$ cat src/rtl/pixel_output_queue.sv
// Transmit-side pixel FIFO between a rasterizer core and the depth comparator.
// Head entry is presented on data_out/data_write and retired on output_written.
package pixel_output_queue_pkg;
    typedef struct packed {
        logic [9:0]  x;
        logic [9:0]  y;
        logic [15:0] depth;
        logic [23:0] color;
    } pixel_info_t;
endpackage

module pixel_output_queue
    import pixel_output_queue_pkg::*;
#(
    parameter int DEPTH = 4
) (
    input  logic                       clock,
    input  logic                       reset,
    input  logic                       switch_buffer,
    input  pixel_info_t                in_data,
    input  logic                       in_valid,
    output logic                       in_ready,
    output pixel_info_t                data_out,
    output logic                       data_write,
    input  logic                       output_written,
    output logic                       drained,
    output logic [$clog2(DEPTH+1)-1:0] count,
    output logic                       spurious_error
);
    localparam int PW = $clog2(DEPTH);
    localparam int CW = $clog2(DEPTH+1);

    typedef enum logic [1:0] {EMPTY, ACTIVE, FULL} state_t;

    state_t          state, state_nxt;
    logic [CW-1:0]   count_nxt;
    logic [PW-1:0]   rd_ptr, wr_ptr;
    pixel_info_t     mem [DEPTH];
    logic            push, pop, spurious;

    // All handshake outputs come straight from registered state.
    assign in_ready   = (state != FULL);
    assign data_write = (state != EMPTY);
    assign drained    = (state == EMPTY);
    assign data_out   = data_write ? mem[rd_ptr] : '0;

    // A flush cycle swallows any coincident push, pop or spurious write.
    assign push     = in_valid && in_ready && !switch_buffer;
    assign pop      = output_written && data_write && !switch_buffer;
    assign spurious = output_written && !data_write && !switch_buffer;

    always_comb begin
        state_nxt = state;
        count_nxt = count;
        if (switch_buffer) begin
            state_nxt = EMPTY;
            count_nxt = '0;
        end else begin
            if (push && !pop) count_nxt = count + CW'(1);
            if (pop && !push) count_nxt = count - CW'(1);
            case (state)
                EMPTY:   if (push) state_nxt = ACTIVE;
                ACTIVE: begin
                    if (pop && !push && count == CW'(1))
                        state_nxt = EMPTY;
                    else if (push && !pop && count == CW'(DEPTH-1))
                        state_nxt = FULL;
                end
                FULL:    if (pop) state_nxt = ACTIVE;
                default: state_nxt = EMPTY;
            endcase
        end
    end

    always_ff @(posedge clock) begin
        if (reset) begin
            state          <= EMPTY;
            count          <= '0;
            rd_ptr         <= '0;
            wr_ptr         <= '0;
            spurious_error <= 1'b0;
        end else begin
            state <= state_nxt;
            count <= count_nxt;
            if (spurious) spurious_error <= 1'b1;
            if (switch_buffer) begin
                rd_ptr <= '0;
                wr_ptr <= '0;
            end else begin
                if (push) wr_ptr <= wr_ptr + PW'(1);
                if (pop)  rd_ptr <= rd_ptr + PW'(1);
            end
        end
    end

    // Storage needs no reset: data_out is masked while the queue is empty.
    always_ff @(posedge clock) begin
        if (push) mem[wr_ptr] <= in_data;
    end
endmodule

$ cat config.mk
export PLATFORM = ihp-sg13g2
export DESIGN_NAME = pixel_output_queue
export DESIGN_NICKNAME = d
export VERILOG_FILES = /design/src/rtl/pixel_output_queue.sv
export SDC_FILE = /design/constraint.sdc
export NUM_CORES = 1
export LEC_CHECK = 0
export ABC_AREA = 1
export BUFFER_PORTS_ARGS = -buffer_cell sg13g2_buf_2
export CAP_MARGIN = 30
export CELL_PAD_IN_SITES_DETAIL_PLACEMENT = 1
export CELL_PAD_IN_SITES_GLOBAL_PLACEMENT = 2
export CORE_ASPECT_RATIO = 0.7
export CORE_MARGIN = 20
export CORE_UTILIZATION = 23
export DETAILED_ROUTE_END_ITERATION = 8
export GPL_TIMING_DRIVEN = 1
export HOLD_SLACK_MARGIN = 0.15
export MAX_ROUTING_LAYER = Metal4
export PLACE_DENSITY_LB_ADDON = 0.15
export SLEW_MARGIN = 20
export SYNTH_ARGS = -nofsm -noshare
export SYNTH_HDL_FRONTEND = slang
export SYNTH_SLANG_ARGS = --single-unit
$ cat constraint.sdc
create_clock -name clock -period 1.3 [get_ports clock]
set_input_delay 0.13 -clock clock [delete_from_list [all_inputs] [get_ports clock]]
set_output_delay 0.13 -clock clock [all_outputs]
set_load 0.02 [all_outputs]
# Word level (Yosys, flattened, before mapping)
# Memories as Yosys holds them, arrays and structs flattened. A register that Yosys moved wholly into a read port is not among the register bits.
# Cells that the tools add are included.
# Widths: inputs -> output; s select.
[word_totals]
ram_bits = 240
input_bits = 65
register_bits = 10
memories = 1
[memory_table]
columns = ["name", "words", "width", "read_ports", "rd_ports_with_merged_regs", "write_ports", "line", "rtl"]
rows = [
  ["mem", 4, 60, 1, 1, 1, "38", "pixel_info_t mem [DEPTH];"],
]
[op_classes]
n_reduce_logical = 19
mux = 12
n_eq_ne = 8
addsub = 4
[ops]
columns = ["operator", "count"]
rows = [
  ["$mux 60", 1],
  ["$mux 2", 6],
  ["$logic_and 1x1->1", 10],
  ["$mux 3", 2],
  ["$pmux 2 s3", 1],
  ["$add 2x1->2 const B", 2],
  ["$logic_not 1->1", 4],
  ["$ne 2x2->1 const B", 2],
  ["$reduce_bool 2->1", 2],
  ["$add 3x1->3 const B", 1],
  ["$eq 3x1->1 const B", 1],
  ["$eq 3x2->1 const B", 1],
  ["$ne 3x3->1 const B", 1],
  ["$reduce_and 3->1", 1],
  ["$sub 3x1->3 const B", 1],
  ["$eq 2x1->1 const B", 1],
  ["$eq 2x2->1 const B", 1],
  ["$logic_not 2->1", 1],
  ["$mux 1", 2],
  ["$ne 2x1->1 const B", 1],
  ["$reduce_or 2->1", 1],
]

# Longest topological paths before layout
# Gate-level depths: netlist (run 1).
[logic_depth]
depth_word = 9
ltp_mapped = 11
ltp_nobuf = 8

# Worst setup path before layout (run 1)
# OpenSTA, ideal clock, no wires.
[synth_timing]
path_type = "register to register"
start = "register state[0]"
end = "memory mem[3][0] in the netlist's numbering"
setup_time_ns = 0.126
setup_slack_ns = 0.263
required_ns = 1.174
synth_period_minus_slack_ns = 1.037
path_buffers = 4
path_stages_with_launch = 11
arrival_ns = 0.911
cell_sequence = "dfrbpq_1 > inv_2 > nand2_2 > nand3_1 > buf_4 > nor2b_2 > nand2_1 > buf_4 > buf_16 > buf_8 > o21ai_1"
[synth_between]
elab_chain_cells = 5
[synth_lines]
columns = ["element", "line", "rtl"]
rows = [
  ["start, declared", "35", "state_t state, state_nxt;"],
  ["start signal, assigned", "83", "state <= state_nxt;"],
  ["$ne 2x2->1", "42", "assign in_ready = (state != FULL);"],
  ["named net in_ready", "22", "output logic in_ready,"],
  ["$logic_and 1x1->1 (2 in a row)", "48", "assign push = in_valid && in_ready && !switch_buffer;"],
  ["$mux 1", "98", "if (push) mem[wr_ptr] <= in_data;"],
  ["$mux 1 (not written as such)", "98", ""],
  ["end, declared", "38", ""],
]
# The timed path passes the listed nets, and every way through them passes these cells.

==> results of run 1 <==
==> worst max path at each step <==
stage                     startpoint              endpoint  slack (ns)  cells after the start
6_report                   flip-flop          data_out[59]      -0.004                      8
5_1_grt                    flip-flop          data_out[47]       -0.14                      8
4_1_cts                    flip-flop          data_out[47]       -0.08                      8
3_5_place_dp           switch_buffer  mem[0][30]$_DFFE_PP_        -0.1                      9
3_3_place_gp           switch_buffer  mem[2][26]$_DFFE_PP_        0.03                      8
2_1_floorplan  state[0]$_SDFFE_PP0P_   mem[3][0]$_DFFE_PP_        0.26                     10
==> routing by layer <==
layer	part of all wire, %	vias up	track usage, %
Metal1	-	5691	-
Metal2	52	4611	12.5
Metal3	48	18	10.2
Metal4	0.18	0	0
Metal5	0	-	-
==> power breakdown <==
group | internal (W) | switching [W]
clock network | 0.00460 | 0.00249
registers | 0.0116 | 0.000250
logic | 0.000832 | 0.000768
total | 0.0170 | 0.00351
==> cell families after synthesis <==
logic type	synth area share [%]
other cells	0.0330
xor+xnor	0.0661
compound gates	17.6
simple gates	17.3
flops	56.2
buf+inv	8.77
==> synth_stat cells <==
cell type    n
o21ai_1    300
dfrbpq_1   252
nand2_1    251
inv_1      132
a21oi_1    127
nand2b_1   120
nand3_1     64
buf_1       40
buf_4       35
nor2_1      17
buf_2       16
buf_8        9
nor3_1       7
nand2_2      4
nor2b_1      4
nor2_2       2
buf_16       1
inv_2        1
nor2b_2      1
tiehi        1
xnor2_1      1
==> tightest hold or removal path: stages <==
cell and delay, ns:
buf_2 0.08, nand2_1 0.07, inv_1 0.08, a21oi_1 0.08, nor2_1 0.03
==> flip-flops by register name (all words and copies together), names as in the netlist, named ones only <==
| register | flops |
|---|---|
| state | 2 |
| spurious_error | 1 |
| rd_ptr | 2 |
| count | 3 |
| mem | 240 |
| wr_ptr | 2 |
==> cell type report <==
class | count | area, µm²
Fill cell | 6541 | 61400
Sequential cell | 252 | 12300
Multi-Input combinational cell | 898 | 8130
Timing Repair Buffer | 412 | 7160
Clock buffer | 41 | 1860
Tie cell | 252 | 1830
Inverter | 133 | 737
Clock inverter | 1 | 10.9
==> stage by stage <==
step | hold WS (ns) | cells | power, W | cell area [µm²] | setup slack, ns
finish | 0.236 | 1989 | 0.0205 | 32100 | -0.00360
floorplan | 0.186 | 1636 | 0.0128 | 23800 | 0.263
global placement | 0.257 | 1848 | 0.0132 | 25600 | 0.0331
detailed placement | 0.260 | 1850 | 0.0132 | 25700 | -0.0978
CTS | 0.216 | 1966 | 0.0207 | 30600 | -0.0753
global route | 0.243 | 1989 | 0.0213 | 32100 | -0.140
==> repair_timing <==
action                                 in CTS  in global routing
resized for setup                         233                130
pin swaps                                  63                 42
setup buffers                              11                 24
hold buffers                               63                  0
setup endpoints to repair                  66                242
endpoints found under the hold margin     243                  0
==> metrics.txt, run 1 <==
final hold vios=0; Avg Inst Size Synth=15.9 µm²; most common cell after layout, fill and taps aside=o21ai_1; WP data arrival=1.17 ns; grt total ovfl=0; share of cells above drive strength 1=21.5%; Top Family by Delay on Critical Path=buffers and inverters; number of tap instances=0; worst path required time=1.17 ns; Max Root-Sink Buffers=3; Area growth, synth to finish=46.1%; Die ar.=0.122 mm²; failing checks=setup timing; Initial Util=23.5%; WS Path Type=flip-flop to primary output; final setup vio count=1; CTS buffer count=41; register area share after synthesis=56.2%; initial antenna violation count=0; Crit path top cell by count=buf_16; total negative slack=-0.00360 ns; DRT Metal2 WL=27.5 mm; crit path max-delay cell type=dfrbpq_2; HPWL after DPL=39.7 mm; worst skew pair latency=0.27 ns; Core Util, Final=34.3%; Distinct cells, synth=21; CP bufs+invs=6; DR pass1 iterations=4; Yosys reg bits=252; Hold EP=spurious_error$_SDFFE_PP0P_; most area-hungry cell type in the Yosys netlist=dfrbpq_1; Worst R2R Start=state[0]$_SDFFE_PP0P_; Worst Clk Skew=0.00405 ns; max-slew violation count=0; Worst slew margin=91.8%; WHS Path Cells=5; drt first-iter violations=275; top cell type's share of synthesized area=56.2%; outcome=complete, but fails checks; most frequent cells in the layout=300 x o21ai_1, 252 x tiehi, 250 x dfrbpq_1; Metal4 wire length=96 µm; max-fanout violation count=0; routed len/inst=26.7 µm; routed vias=10,300; Worst Tran Pin Value=0.205 ns; first-pass GRT wire length=81.0 mm; max-cap violation count=0; Final Cycle Share=100%; CTS sink count=252; power per standard cell area=640 mW/mm²; peak supply drop=0.00811 V; GP Congestion=0.591; Leak=3930 nW; Routed Wire Length=53.0 mm; FMAX=767 MHz; critical path's largest stage delay=0.22 ns; Yosys Warn Count=1; Top Ports=132; CP startpoint kind=flip-flop; Tot GR Track Use=7.77%; Final ANT Viol Nets=0; vias in the first global route=11,800; minimum clock period after layout=1.30 ns; synth top area cells=dfrbpq_1 56%, o21ai_1 12%, nand2_1 8.3%, a21oi_1 5.2%, nand2b_1 5.0%; Post-route DRC=0; FF-to-FF path depth=11; Die Ht=299 µm; clock root buffer=buf_16; min-delay src=output_written; Gate Count Post-Synth=1,385; routed length on Metal3=25.5 mm; input/output buffers=131; Die W=409 µm; CTS tree=built; crit-path max FO=8; nets=2,055; setup ws final=-0.00360 ns; setup slack, reg-to-reg=0.06 ns; crit path capture type=primary output; clock-pin slew on the worst setup and hold paths=0.03 ns; vias per cell=5.19; crit path cell chain=inv_4 > buf_16 > buf_16 > buf_16 > buf_8 > o21ai_1 > a21oi_1 > buf_2; RSZ-0062 raised after global routing=true; Core Region=0.0935 mm²; worst reg2reg endpoint=mem[2][44]$_DFFE_PP_; number of antenna diodes=0; row cnt=67; hold crit path type=primary input to flip-flop; Synth Cell Area=0.0220 mm²; H-tree depth=3; pin count of the biggest net entering global routing=9
No activity file was read; power rests on OpenSTA's default activity.
==> inputs of run 2 (changes only) <==
- CORE_ASPECT_RATIO: 0.7 -> 0.75
==> run 2 against run 1 <==
  * The run still ends with setup timing unresolved
  * Worst setup slack about the same
  * Total power about the same
  * Worst hold slack better by 0.019 ns
  * Final cell count down 0.35%
==> metrics.txt, run 2 (same netlist as run 1, synthesis figures left out) <==
outcome=complete, but fails checks; failing checks=setup timing; Core Region=0.0942 mm²; Post-route DRC=0; Worst R2R Start=state[0]$_SDFFE_PP0P_; vias in the first global route=11,600; Final Hold Slack=0.256 ns; DR pass1 iterations=4; Routed Wire Length=52.1 mm; Filler Cell Count=6,651; Placed Area=0.0258 mm²; GP Congestion=0.595; row cnt=70; Logic pwr share=7.8%; Die Ht=308 µm; Top Ports=132; Top Family by Delay on Critical Path=buffers and inverters; number of antenna diodes=0; HPWL after DPL=38.8 mm; crit path max-delay cell type=dfrbpq_2; input/output buffers=131; worst reg2reg endpoint=mem[1][9]$_DFFE_PP_; minimum clock period after layout=1.30 ns; Clk pwr share=34.6%; Worst Clk Skew=0.00460 ns; CP bufs+invs=5; P_sw=0.00351 W; Int Power=0.0170 W; H-tree depth=3; critical path's largest stage delay=0.24 ns; WHS Path Cells=6; final hold vios=0; CP startpoint kind=flip-flop; clock-pin slew on the worst setup and hold paths=0.03 ns; most common cell after layout, fill and taps aside=o21ai_1; Die W=397 µm; Worst slew margin=92.3%; routed len/inst=26.3 µm; Die ar.=0.122 mm²; drt first-iter violations=248; grt total ovfl=0; vias per cell=5.13; max-fanout violation count=0; Worst Tran Pin Value=0.193 ns; setup slack, reg-to-reg=0.10 ns; WS Path Type=flip-flop to primary output; Final ANT Viol Nets=0; RSZ-0062 raised after global routing=true; routed vias=10,200; crit-path max FO=8; max-cap violation count=0; final setup vio count=1; Max Root-Sink Buffers=3; Area growth, synth to finish=43.5%; Seq pwr share=57.6%; setup ws final=-0.00390 ns; CTS tree=built; min-delay src=output_written; Switching Share=17.1%; clock root buffer=buf_16; crit path capture type=primary output; Leak=3990 nW; Initial Util=23.3%; FMAX=767 MHz; WP data arrival=1.17 ns; initial antenna violation count=0; Hold EP=state[1]$_SDFFE_PP0P_; CTS sink count=252; number of tap instances=0; pin count of the biggest net entering global routing=9; max-slew violation count=0; hold crit path type=primary input to flip-flop; Largest regs=mem (240), count (3); worst path required time=1.17 ns; nets=2,048; crit path cell chain=inv_8 > buf_16 > buf_1 > buf_8 > nand2b_1 > nand3_1 > a21oi_2 > buf_8; Tot GR Track Use=7.71%; Final Cell Area=0.0315 mm²; Most flops, register=mem; FF-to-FF path depth=11; power per standard cell area=651 mW/mm²; CTS buffer count=41; peak supply drop=0.0149 V; max reg flops=240; first-pass GRT wire length=79.4 mm; worst skew pair latency=0.27 ns; Crit path top cell by count=buf_8; most frequent cells in the layout=300 x o21ai_1, 252 x tiehi, 250 x nand2_1; Final Cycle Share=100%; share of cells above drive strength 1=21.1%
-- run 2: worst register-to-register path, stage delays in order, from the launching register on --
cell and delay (ns):
dfrbpq_2 0.19, inv_2 0.04, nand2_2 0.03, nand3_1 0.07
buf_4 0.10, nor2b_2 0.10, nand2_2 0.11, buf_8 0.11
buf_1 0.08, buf_4 0.09, buf_1 0.07, o21ai_1 0.08
-- run 2: layout make-up --
cell class	instances	area [µm²]	area share (%)
Timing Repair Buffer	405	6550	20.8
Clock inverter	1	10.9	0.0346
Clock buffer	41	1860	5.90
Sequential cell	252	12400	39.2
Inverter	133	744	2.36
Tie cell	252	1830	5.80
Multi-Input combinational cell	898	8160	25.9
-- run 2: how the worst max path moves through the flow --
stage                           to  slack (ns)  cells after the start
2_1_floorplan  mem[3][0]$_DFFE_PP_        0.26                     10
3_3_place_gp          data_out[47]       -0.09                      8
3_5_place_dp          data_out[47]       -0.09                      8
4_1_cts               data_out[13]        -0.1                      8
5_1_grt               data_out[47]       -0.15                      8
6_report              data_out[38]      -0.004                      8
-- run 2: routing by layer --
layer / track usage (%) / routed length [µm] / vias to the layer above / part of all wire [%]
Metal5: - / 0 / - / 0
Metal4: 0 / 81 / 0 / 0.16
Metal3: 9.32 / 23200 / 27 / 45
Metal2: 13.3 / 28800 / 4481 / 55
Metal1: - / - / 5666 / -
-- run 2: power by group through the flow --
| stage | registers [W] | clock network (W) | logic, W |
|---|---|---|---|
| global placement | 0.0119 | 0 | 0.00130 |
| CTS | 0.0118 | 0.00731 | 0.00156 |
| global route | 0.0119 | 0.00761 | 0.00180 |
| detailed placement | 0.0119 | 0 | 0.00133 |
| floorplan | 0.0118 | 0 | 0.000962 |
| finish | 0.0118 | 0.00709 | 0.00159 |
-- run 2: stage by stage --
stage,total power [W],util (%),instances,setup TNS [ns],setup WS [ns]
floorplan,0.0128,-,1636,0,0.263
global placement,0.0132,27.3,1859,-0.704,-0.0864
detailed placement,0.0132,27.3,1860,-1.04,-0.0870
CTS,0.0207,32.8,1978,-3.45,-0.0993
global route,0.0213,33.4,1982,-6.43,-0.150
finish,0.0205,33.4,1982,-0.00390,-0.00390
-- run 2: what timing repair did --
item	CTS	global route
hold buffers	64	0
cloned	0	0
hold endpoints to repair	244	0
setup buffers	12	7
endpoints found under the setup margin	89	138
pin swaps	62	45
gates resized for setup	230	79
==> inputs of run 3 (changes only) <==
- CORE_MARGIN: 20 -> 30
==> run 3 against run 2 <==
  * The flow now finishes without violations
  * First-iteration DRC count is 6.5% lower
  * Highest routed layer unchanged
  * Sequential power about the same
  * Critical path type unchanged
  * Clock skew grew 0.0018 ns
  * Final cell count up 0.10%
  * Combinational power about the same
  * Core utilization up 0.60 points
==> metrics.txt, run 3 (same netlist as run 1, synthesis figures left out) <==
outcome=finished clean; worst skew pair latency=0.26 ns; H-tree depth=3; routed len/inst=27.0 µm; number of tap instances=0; total negative slack=0 ns; max-cap violation count=0; setup slack, reg-to-reg=0.07 ns; first-pass GRT wire length=80.3 mm; WP data arrival=1.15 ns; initial antenna violation count=0; worst path required time=1.17 ns; FMAX=782 MHz; Most flops, register=mem; power per standard cell area=639 mW/mm²; DR pass1 iterations=4; Largest regs=mem (240), count (3); hold crit path type=primary input to flip-flop; nets=2,050; Die W=417 µm; clock root buffer=buf_16; row cnt=70; CTS tree=built; WS Path Type=flip-flop to primary output; drt first-iter violations=232; Pwr Total=0.0205 W; vias per cell=5.21; worst reg2reg endpoint=mem[3][31]$_DFFE_PP_; peak supply drop=0.00806 V; Post-route DRC=0; DRT Metal2 WL=30.2 mm; most frequent cells in the layout=300 x o21ai_1, 252 x tiehi, 250 x dfrbpq_1; Die ar.=0.137 mm²; CP startpoint kind=flip-flop; minimum clock period after layout=1.28 ns; number of antenna diodes=0; WHS Path Cells=5; max-fanout violation count=0; Worst Tran Pin Value=0.178 ns; final setup vio count=0; grt total ovfl=0; Final Cycle Share=98.4%; clock-pin slew on the worst setup and hold paths=0.02 ns; Filler Cell Count=6,622; most common cell after layout, fill and taps aside=o21ai_1; RSZ-0062 raised after global routing=true; Worst R2R Start=state[0]$_SDFFE_PP0P_; Leak=3970 nW; pin count of the biggest net entering global routing=9; FF-to-FF path depth=10; CTS buffer count=41; Core Util, Final=34.0%; share of cells above drive strength 1=21.6%; Max Root-Sink Buffers=3; max reg flops=240; Area growth, synth to finish=46.1%; CTS sink count=252; Final ANT Viol Nets=0; Final Hold Slack=0.246 ns; GP Congestion=0.579; max-slew violation count=0; routed vias=10,300; Metal4 wire length=178 µm; Worst slew margin=92.9%; input/output buffers=131; crit path capture type=primary output; Top Ports=132; routed length on Metal3=23.2 mm; Worst Clk Skew=0.00639 ns; final hold vios=0; vias in the first global route=11,500; crit-path max FO=8; Die Ht=328 µm; Routed Wire Length=53.6 mm; Initial Util=23.3%; Core Region=0.0942 mm²; critical path endpoint=data_out[30]; Tot GR Track Use=6.97%; HPWL after DPL=40.7 mm
[run 3: cell count changes in the layout (fill, tap and decap cells not counted)]
cell / before / now
buf_1: 67 / 57
nand2_2: 5 / 10
dfrbpq_2: 3 / 2
nand2_1: 250 / 245
a21oi_1: 40 / 46
dfrbpq_1: 249 / 250
inv_1: 130 / 129
a21oi_2: 87 / 81
buf_16: 72 / 85
inv_2: 1 / 2
buf_8: 87 / 91
buf_4: 27 / 30
buf_2: 129 / 121
[run 3: area by class of cell]
type | instances | area [µm²] | area share [%]
repair buffers | 407 | 7130 | 22.2
multi-input cells | 898 | 8150 | 25.4
tie cells | 252 | 1830 | 5.70
inverters | 133 | 746 | 2.32
flip-flops and latches | 252 | 12300 | 38.5
clock inverters | 1 | 10.9 | 0.0339
clock buffers | 41 | 1860 | 5.80
[run 3: power breakdown]
group / internal, W / switching [W]
Sequential: 0.0116 / 0.000252
Clock: 0.00460 / 0.00247
Combinational: 0.000826 / 0.000766
Total: 0.0170 / 0.00349
[run 3: timing repair]
item,CTS,global route
hold buffers,64,0
resized for setup,184,165
cloned,0,0
setup endpoints to repair,62,258
setup buffers,10,25
pin swaps,47,60
endpoints found under the hold margin,242,0
[run 3: layer usage]
metal	share of wire [%]	track usage (%)
Metal3	43	8.39
Metal5	0	-
Metal2	56	12.2
Metal4	0.33	0
[run 3: stage by stage]
stage / worst slack (ns) / std cells / cell area (µm²)
after global routing: -0.130 / 1984 / 32100
final: 0.0207 / 1984 / 32100
after global placement: 0.0741 / 1846 / 25900
after detailed placement: 0.0497 / 1846 / 25900
after CTS: -0.0628 / 1962 / 30400
after floorplan: 0.263 / 1636 / 23800
[run 3: critical path, stage by stage, from the launching register on]
cell and delay, ns:
dfrbpq_2 0.23, inv_8 0.05, buf_16 0.09, buf_16 0.08, buf_1 0.06, nand2b_1 0.04, nand3_1 0.09, a21oi_2 0.13
buf_8 0.11
[run 3: worst min-delay path by stage]
stage | from | endpoint | slack [ns]
after global placement | reset | spurious_error$_SDFFE_PP0P_ | 0.26
after floorplan | reset | spurious_error$_SDFFE_PP0P_ | 0.19
after global routing | output_written | state[1]$_SDFFE_PP0P_ | 0.23
after CTS | output_written | rd_ptr[0]$_SDFFE_PP0P_ | 0.19
final | output_written | rd_ptr[0]$_SDFFE_PP0P_ | 0.25
after detailed placement | reset | spurious_error$_SDFFE_PP0P_ | 0.26
